--- config.mk ---
export PLATFORM = ihp-sg13g2
export DESIGN_NAME = cory_route4_perm
export DESIGN_NICKNAME = d
export VERILOG_FILES = /design/src/rtl/cory_route4_pkg.sv /design/src/rtl/cory_perm_chk.sv /design/src/rtl/cory_route4_perm.sv
export SDC_FILE = /design/constraint.sdc
export NUM_CORES = 1
export LEC_CHECK = 0
export ABC_CLOCK_PERIOD_IN_PS = 1630
export BUFFER_PORTS_ARGS = -buffer_cell sg13g2_buf_2
export CORE_ASPECT_RATIO = 0.9
export CORE_MARGIN = 20
export CORE_UTILIZATION = 50
export DETAILED_ROUTE_END_ITERATION = 10
export PLACE_DENSITY = 0.81
export SLEW_MARGIN = 20
export SYNTH_ARGS = -nofsm -noshare
export SYNTH_HDL_FRONTEND = slang
export SYNTH_SLANG_ARGS = --single-unit
--- constraint.sdc ---
create_clock -name clk -period 1.63 [get_ports clk]
set_input_delay 0.0815 -clock clk [delete_from_list [all_inputs] [get_ports clk]]
set_output_delay 0.0815 -clock clk [all_outputs]
set_load 0.01 [all_outputs]
--- src/rtl/cory_route4_pkg.sv ---
// Shared constants and state encoding for the four-port static permutation controller.
// The selector width is fixed at two bits, giving four router ports.
package cory_route4_pkg;

   localparam int S     = 2;
   localparam int RATIO = 4;

   typedef enum logic [1:0] {
      ST_IDLE = 2'd0,
      ST_WAIT = 2'd1,
      ST_RUN  = 2'd2
   } state_t;

   // Output zk selects input k: z0=0, z1=1, z2=2, z3=3.
   localparam logic [RATIO*S-1:0] IDENT_SEL = 8'b11_10_01_00;

endpackage

--- src/rtl/cory_perm_chk.sv ---
// Combinational check that four packed two-bit selectors are pairwise distinct,
// which means they form a permutation of {0,1,2,3}.
module cory_perm_chk
   import cory_route4_pkg::*;
(
   input  logic [RATIO*S-1:0] sel,
   output logic               ok
);

   always_comb begin
      ok = 1'b1;
      for (int a = 0; a < RATIO; a++) begin
         for (int b = a + 1; b < RATIO; b++) begin
            if (sel[a*S +: S] == sel[b*S +: S]) ok = 1'b0;
         end
      end
   end

endmodule

--- src/rtl/cory_route4_perm.sv ---
// Loads a validated selector permutation into a 4-port router once it is idle, then counts
// per-port beats until every port has moved n beats. Optional: CORY_ROUTE4_PERM_OVF_EN.
module cory_route4_perm #(
   parameter int W = 8,
   parameter int S = 2
) (
   input  logic           clk,
   input  logic           reset,
   input  logic           i_c_v,
   input  logic [4*S-1:0] i_c_d,
   input  logic [W-1:0]   i_c_n,
   output logic           o_c_r,
   input  logic [3:0]     i_m_v,
   input  logic [3:0]     i_m_r,
   input  logic           i_idle,
   output logic [S-1:0]   o_z0_s,
   output logic [S-1:0]   o_z1_s,
   output logic [S-1:0]   o_z2_s,
   output logic [S-1:0]   o_z3_s,
   output logic           o_act,
   output logic           o_err
);

   import cory_route4_pkg::state_t, cory_route4_pkg::ST_IDLE, cory_route4_pkg::ST_WAIT,
          cory_route4_pkg::ST_RUN, cory_route4_pkg::IDENT_SEL, cory_route4_pkg::RATIO;

   state_t         state;
   logic [4*S-1:0] sel_q;
   logic [4*S-1:0] pend_d;
   logic [W-1:0]   pend_n;
   logic [W-1:0]   cnt [RATIO];
   logic           perm_ok;
   logic [3:0]     hs;
   logic [3:0]     sat;
   logic           all_done;

   cory_perm_chk u_perm_chk (
      .sel (i_c_d),
      .ok  (perm_ok)
   );

   assign hs = i_m_v & i_m_r;

   always_comb begin
      sat = '0;
      for (int k = 0; k < RATIO; k++) sat[k] = (cnt[k] == pend_n);
      all_done = &sat;
   end

`ifdef CORY_ROUTE4_PERM_OVF_EN
   logic ovf;
   assign ovf = |(hs & sat);
`endif

   // Selectors only move on the WAIT exit so the router never sees a switch mid-traffic.
   always_ff @(posedge clk or posedge reset) begin
      if (reset) begin
         state  <= ST_IDLE;
         sel_q  <= IDENT_SEL;
         pend_d <= '0;
         pend_n <= '0;
         for (int k = 0; k < RATIO; k++) cnt[k] <= '0;
         o_c_r  <= 1'b1;
         o_act  <= 1'b0;
         o_err  <= 1'b0;
      end else begin
         o_err <= 1'b0;
         case (state)
            ST_IDLE: begin
               if (i_c_v) begin
                  if (perm_ok) begin
                     pend_d <= i_c_d;
                     pend_n <= i_c_n;
                     state  <= ST_WAIT;
                     o_c_r  <= 1'b0;
                  end else begin
                     o_err <= 1'b1;
                  end
               end
            end
            ST_WAIT: begin
               if (i_idle) begin
                  sel_q <= pend_d;
                  for (int k = 0; k < RATIO; k++) cnt[k] <= '0;
                  if (pend_n == '0) begin
                     state <= ST_IDLE;
                     o_c_r <= 1'b1;
                  end else begin
                     state <= ST_RUN;
                     o_act <= 1'b1;
                  end
               end
            end
            ST_RUN: begin
               // Saturate at n so a late handshake never wraps a full-range count.
               for (int k = 0; k < RATIO; k++) begin
                  if (hs[k] && !sat[k]) cnt[k] <= cnt[k] + 1'b1;
               end
`ifdef CORY_ROUTE4_PERM_OVF_EN
               if (ovf) o_err <= 1'b1;
`endif
               if (all_done) begin
                  state <= ST_IDLE;
                  o_act <= 1'b0;
                  o_c_r <= 1'b1;
               end
            end
            default: begin
               state <= ST_IDLE;
               o_act <= 1'b0;
               o_c_r <= 1'b1;
            end
         endcase
      end
   end

   assign o_z0_s = sel_q[0*S +: S];
   assign o_z1_s = sel_q[1*S +: S];
   assign o_z2_s = sel_q[2*S +: S];
   assign o_z3_s = sel_q[3*S +: S];

endmodule

==> results of run 1 <==
-- power by group --
part	switching (µW)	internal [µW]
sequential	429	2820
clock	432	744
combinational	741	719
total	1600	4290
-- per-stage QoR --
step / utilization, % / total power, µW
after detailed placement: 55.3 / 4690
final: 61.2 / 5890
after CTS: 61.2 / 5900
after global routing: 61.2 / 6140
after global placement: 55.3 / 4620
after floorplan: - / 4310
-- registers in the layout, indices dropped and copies added (netlist names) --
signal,cells
o_c_r,1
sel_q,8
pend_n,8
o_err,1
o_act,1
cnt,32
pend_d,8
state,2
-- final timing paths --
kind                                 from        end  slack, ns
worst max-delay path             state[1]    cnt[23]       0.21
worst min-delay path             i_m_v[0]    cnt[24]       0.05
worst max register to register   state[1]    cnt[23]       0.21
worst min register to register  pend_d[7]   sel_q[7]       0.28
max in group asynchronous           reset   sel_q[4]       0.96
min in group asynchronous           reset  pend_n[4]       0.08
-- cells in the final DEF, fill, tap and decap left out, types with 13 or more instances in the layout --
| cell type | n |
|---|---|
| dfrbpq_1 | 61 |
| buf_2 | 39 |
| inv_1 | 36 |
| xor2_1 | 32 |
| o21ai_1 | 28 |
| mux2_1 | 27 |
| buf_1 | 27 |
| nand3_1 | 24 |
| dlygate4sd3_1 | 18 |
| buf_8 | 16 |
| nand2_1 | 15 |
| a21oi_1 | 14 |
| nand4_1 | 13 |
| xnor2_1 | 13 |
-- per-layer routing --
| layer | GRT usage, % | part of all wire (%) | vias up |
|---|---|---|---|
| Metal4 | 0.257 | 5.4 | 2 |
| Metal2 | 18.3 | 51 | 1310 |
| Metal5 | 0 | 0.033 | - |
| Metal3 | 11.4 | 44 | 127 |
| Metal1 | - | - | 1478 |
-- critical path, delay by kind of cell (launching register included) --
kind / cells / cell delay (ns)
AND/OR/NAND/NOR: 2 / 0.40
flip-flops: 1 / 0.23
AO/OA/AOI/OAI: 2 / 0.27
multiplexers: 1 / 0.17
buffers and inverters: 1 / 0.23
-- cell families (layout without fill, tap and decap cells) --
kind of cell           count (synthesis)  after routing
XOR/XNOR                              45             45
flip-flops                            61             61
AND/OR/NAND/NOR                      105            105
multiplexers                          27             27
buffers and inverters                 52            137
AO/OA/AOI/OAI                         69             69
-- synth_stat cells (all sizes together) --
library cell,instances
mux2,27
dfrbpq,61
or2,1
a21oi,18
nand3,24
xor2,32
nor2b,2
and4,3
nand2b,5
inv,33
nand4,13
nand2,15
or3,1
o21ai,28
a22oi,12
nand3b,5
and3,3
nor2,10
a21o,7
and2,8
a221oi,4
nor3,4
xnor2,13
buf,19
nor4,11
-- cell type report --
cell class,count,area share (%)
sequential,61,40.5
multi-input combinational,246,40.0
timing repair buffer,84,11.4
clock buffer,17,5.32
inverter,33,2.44
clock inverter,3,0.222
-- timing repair --
item	CTS	global route
endpoints found under the hold margin	20	0
hold buffers	18	0
gates resized for setup	0	0
==> impl_metrics.json, run 1 <==
{
  "insertion_delay_ns": 0.33,
  "place_congestion": 0.517,
  "crit_required_ns": 1.85,
  "reg2reg_depth": 6,
  "drive_above_1_share_pct": 16.0,
  "rsz0062_at_grt": "no",
  "synth_top_area_cell": "dfrbpq_1",
  "vias": 2917,
  "seqCellArea_mm2": 0.00299,
  "core_area_mm2": 0.0121,
  "cts_setup_buffers": 0,
  "htree_levels": 4,
  "worstSetupStartpointType": "flop",
  "tns_ns": 0,
  "die_area_mm2": 0.0233,
  "ant_nets": 0,
  "ioPinCount": 39,
  "postPlaceCellArea_mm2": 0.00667,
  "drv_fanout": 1,
  "holdCritPathClass": "input port to flop",
  "ys_types": 31,
  "overflow": 0,
  "fillers": 603,
  "p_per_area_mw_per_mm2": 799,
  "grtUsageTotal_pct": 7.28,
  "holdWs_ns": 0.0466,
  "path_class": "flop to flop",
  "n_antenna_cell": 0,
  "min_path_cells": 5,
  "wl_metal2_um": 6200,
  "ys_seq_elements": 61,
  "netlist_area_mm2": 0.00632,
  "synthMuxAreaShare_pct": 7.75,
  "max_freq_mhz": 705,
  "multiInputGateArea_mm2": 0.00295,
  "cts_buffers": 17,
  "finClkSkew_ns": 0.00508,
  "first_iter_violations": 259,
  "critPathSlowestCell": "nor2b_2",
  "io_buffers": 38,
  "max_slew_margin_pct": 89.8,
  "synthCells": 359,
  "place_inst": 406,
  "violations": "fanout limit",
  "area.growth.synth_to_final_pct": 16.5,
  "fin_crit_sh_pct": 87.0,
  "wire_per_inst_um": 27.6,
  "synth_comb_area_leader": "simple AND/OR/NAND/NOR gates",
  "cp_max_fo": 7,
  "setup.worst_path.end_class": "flop",
  "outcome": "finished with violations",
  "root_buffer": "buf_4",
  "synth_compound_area_share_pct": 11.3,
  "hpwl_um": 9040,
  "ir_drop_v": 0.00743,
  "synth_xor_xnor_area_share_pct": 10.3,
  "report.final.slew_viol_count": 0,
  "ys_top_cells_by_area": "dfrbpq_1, mux2_1, xor2_1, o21ai_1, nand3_1",
  "fin_ws_ns": 0.212,
  "wirelength_um": 12300,
  "clkTransAtPathRegs_ns": 0.03,
  "fin_cells": 444,
  "cp.arrival_ns": 1.63,
  "metal4_length_um": 661,
  "max_stage_delay_ns": 0.24,
  "cts_tree": "done",
  "clockBufferDepth": 2,
  "yosysTopAreaCellShare_pct": 47.2,
  "nWellTaps": 0,
  "vias_per_cell": 6.57,
  "route.detailed.drc": 0,
  "grt_pass1_wl_um": 19300,
  "clock_sinks": 61,
  "setup_viol": 0,
  "seq_area_frac_synth_pct": 47.2,
  "grt_antenna_before_repair": 0,
  "synth_nets": 387,
  "start_util_pct": 52.5,
  "die_x_um": 159,
  "fp-row-count": 27,
  "grt_pass1_vias": 2913,
  "min_period_ns": 1.42,
  "tightest_slew_ns": 0.256,
  "fin_area_mm2": 0.00737,
  "hold_violations": 0,
  "pre_cts_ws_ns": 0.214,
  "syn_avg_cell_area_um2": 17.6,
  "path_cells": "nor2b_2 > buf_1 > nand4_1 > a21o_1 > a21oi_1 > mux2_1",
  "p_leak_uw": 0.342,
  "fp.dieH_um": 147,
  "nNetsFinal": 471,
  "grt_max_degree": 17,
  "metal3_wirelength_um": 5400,
  "dr.pass1.iters": 4,
  "max_cap_violations": 0,
  "yosys.area_share.simple_pct": 17.2,
  "yosysWarningCount": 1
}
(Power assumes the default switching activity.)
==> run 2: changes to the inputs <==
==> constraint.sdc (replaced) <==
create_clock -name clk -period 1.63 [get_ports clk]
set_input_delay 0.2445 -clock clk [delete_from_list [all_inputs] [get_ports clk]]
set_output_delay 0.2445 -clock clk [all_outputs]
set_load 0.01 [all_outputs]
==> run 2 against run 1 <==
The flow still finishes with violations (fanout limit). Sequential share of layout area up 1.7 points. Via count is 5.9% lower. Largest cell class unchanged. Fmax is 1.2% lower. Largest power group unchanged. Highest routed layer is now Metal4. Critical path depth unchanged. Final area down 4.1%.
==> impl_metrics.json, run 2 (same netlist as run 1, synthesis figures left out) <==
{
  "cts_resized": 0,
  "postPlaceCellArea_mm2": 0.00666,
  "cts_tree": "done",
  "ioPinCount": 39,
  "clockBufferDepth": 2,
  "first_iter_violations": 303,
  "cp_max_fo": 8,
  "cts_buffers": 17,
  "max_slew_margin_pct": 90.5,
  "outcome": "finished with violations",
  "p_per_area_mw_per_mm2": 827,
  "grt_antenna_before_repair": 0,
  "insertion_delay_ns": 0.33,
  "die_x_um": 159,
  "p_sw_share_pct": 27.1,
  "p_sw_uw": 1590,
  "cts_setup_buffers": 0,
  "io_buffers": 38,
  "cts-hold-fix-buffers": 0,
  "critPathSlowestCell": "nor2b_2",
  "holdWs_ns": 0.105,
  "area.growth.synth_to_final_pct": 11.8,
  "setup.worst_path.end_class": "flop",
  "nWellTaps": 0,
  "max_freq_mhz": 697,
  "mostFrequentLayoutCell": "dfrbpq_1",
  "tns_ns": 0,
  "p_leak_uw": 0.354,
  "top_register": "cnt",
  "die_area_mm2": 0.0233,
  "power_uw": 5850,
  "nNetsFinal": 452,
  "grt_max_degree": 17,
  "cp.arrival_ns": 1.65,
  "path_class": "flop to flop",
  "comb_power_share_pct": 24.3,
  "vias": 2745,
  "n_antenna_cell": 0,
  "dr.pass1.iters": 4,
  "rsz0062_at_grt": "no",
  "wire_per_inst_um": 27.3,
  "root_buffer": "buf_4",
  "largest_reg_flops": 32,
  "pwr-share-clk_pct": 19.9,
  "fin_area_mm2": 0.00707,
  "clkTransAtPathRegs_ns": 0.03,
  "clock_sinks": 61,
  "hold_violations": 0,
  "fp.dieH_um": 147,
  "tightest_slew_ns": 0.239,
  "core_area_mm2": 0.0121,
  "worstSetupStartpointType": "flop",
  "grt_pass1_wl_um": 18400,
  "metal3_wirelength_um": 5330,
  "setup_viol": 0,
  "finClkSkew_ns": 0.00470,
  "drive_above_1_share_pct": 16.9,
  "pwr-share-seq_pct": 55.8,
  "most-common-layout-cells": "dfrbpq_1, buf_2, inv_1",
  "hpwl_um": 8810,
  "max_stage_delay_ns": 0.28,
  "metal4_length_um": 340,
  "rrSetupSlack_ns": 0.20,
  "path_cells": "nor2b_2 > nand3_1 > a21o_1 > buf_1 > nor4_1 > a21o_1",
  "start_util_pct": 52.5,
  "route.detailed.drc": 0,
  "fp-row-count": 27,
  "crit_buf_inv": 1,
  "critical-path-top-delay-family": "simple AND/OR/NAND/NOR gates",
  "report.final.slew_viol_count": 0,
  "max_cap_violations": 0,
  "place_congestion": 0.519,
  "crit_required_ns": 1.85,
  "violations": "fanout limit",
  "grt_pass1_vias": 2824,
  "fin_crit_sh_pct": 88.0,
  "ant_nets": 0,
  "drv_fanout": 1,
  "wirelength_um": 11600,
  "holdCritPathClass": "input port to flop",
  "overflow": 0,
  "vias_per_cell": 6.46,
  "wl_metal2_um": 5930,
  "p_int_uw": 4260,
  "min_period_ns": 1.43,
  "htree_levels": 4,
  "ir_drop_v": 0.00883,
  "worst_path_most_repeated_cell": "a21o_1",
  "grtUsageTotal_pct": 6.92
}
==> run 2: cell types whose count changed in the layout (fill, tap and decap cells not counted) <==
| cell | change |
|---|---|
| buf_1 | -2 |
| buf_2 | +1 |
| dlygate4sd3_1 | -18 |
==> run 2: path summary, 6_finish.rpt <==
path	startpoint	end	cells past startpoint
max	state[1]	cnt[5]	6
min	i_c_n[0]	pend_n[0]	2
max reg2reg	state[1]	cnt[5]	6
min reg2reg	pend_d[7]	sel_q[7]	1
max in group asynchronous	reset	cnt[20]	4
min in group asynchronous	reset	pend_n[0]	2
==> run 2: per-stage QoR <==
| stage | std cells | utilization, % | setup WS [ns] |
|---|---|---|---|
| 4_1_cts | 425 | 58.7 | 0.218 |
| 2_1_floorplan | 359 | - | 0.107 |
| 3_3_place_gp | 405 | 55.3 | 0.273 |
| 6_report | 425 | 58.7 | 0.196 |
| 5_1_grt | 425 | 58.7 | 0.0939 |
| 3_5_place_dp | 405 | 55.3 | 0.243 |
==> run 2: worst register-to-register path, stage delays in order (launching register included) <==
cell      delay (ns)
dfrbpq_1        0.24
nor2b_2         0.28
nand3_1         0.20
a21o_1          0.17
buf_1           0.16
nor4_1          0.16
a21o_1          0.10
==> run 2: cell type report <==
| type | count | area, µm² |
|---|---|---|
| inverters | 33 | 180 |
| fillers | 625 | 4980 |
| repair buffers | 65 | 544 |
| multi-input cells | 246 | 2950 |
| clock inverters | 3 | 16.3 |
| clock buffers | 17 | 392 |
| flip-flops and latches | 61 | 2990 |
==> run 2: per-layer routing <==
layer   global-route usage (%)  up-vias  share of wire (%)
Metal2                    17.0     1246                 51
Metal3                    11.2       66                 46
Metal5                       0        -                  0
Metal1                       -     1433                  -
Metal4                   0.217        0                2.9
==> run 2: power by group through the flow <==
stage,registers [µW],logic (µW),clock network [µW]
2_1_floorplan,3050,1260,0
3_3_place_gp,3260,1350,0
3_5_place_dp,3280,1410,0
4_1_cts,3260,1410,1180
5_1_grt,3330,1550,1240
6_report,3260,1420,1170
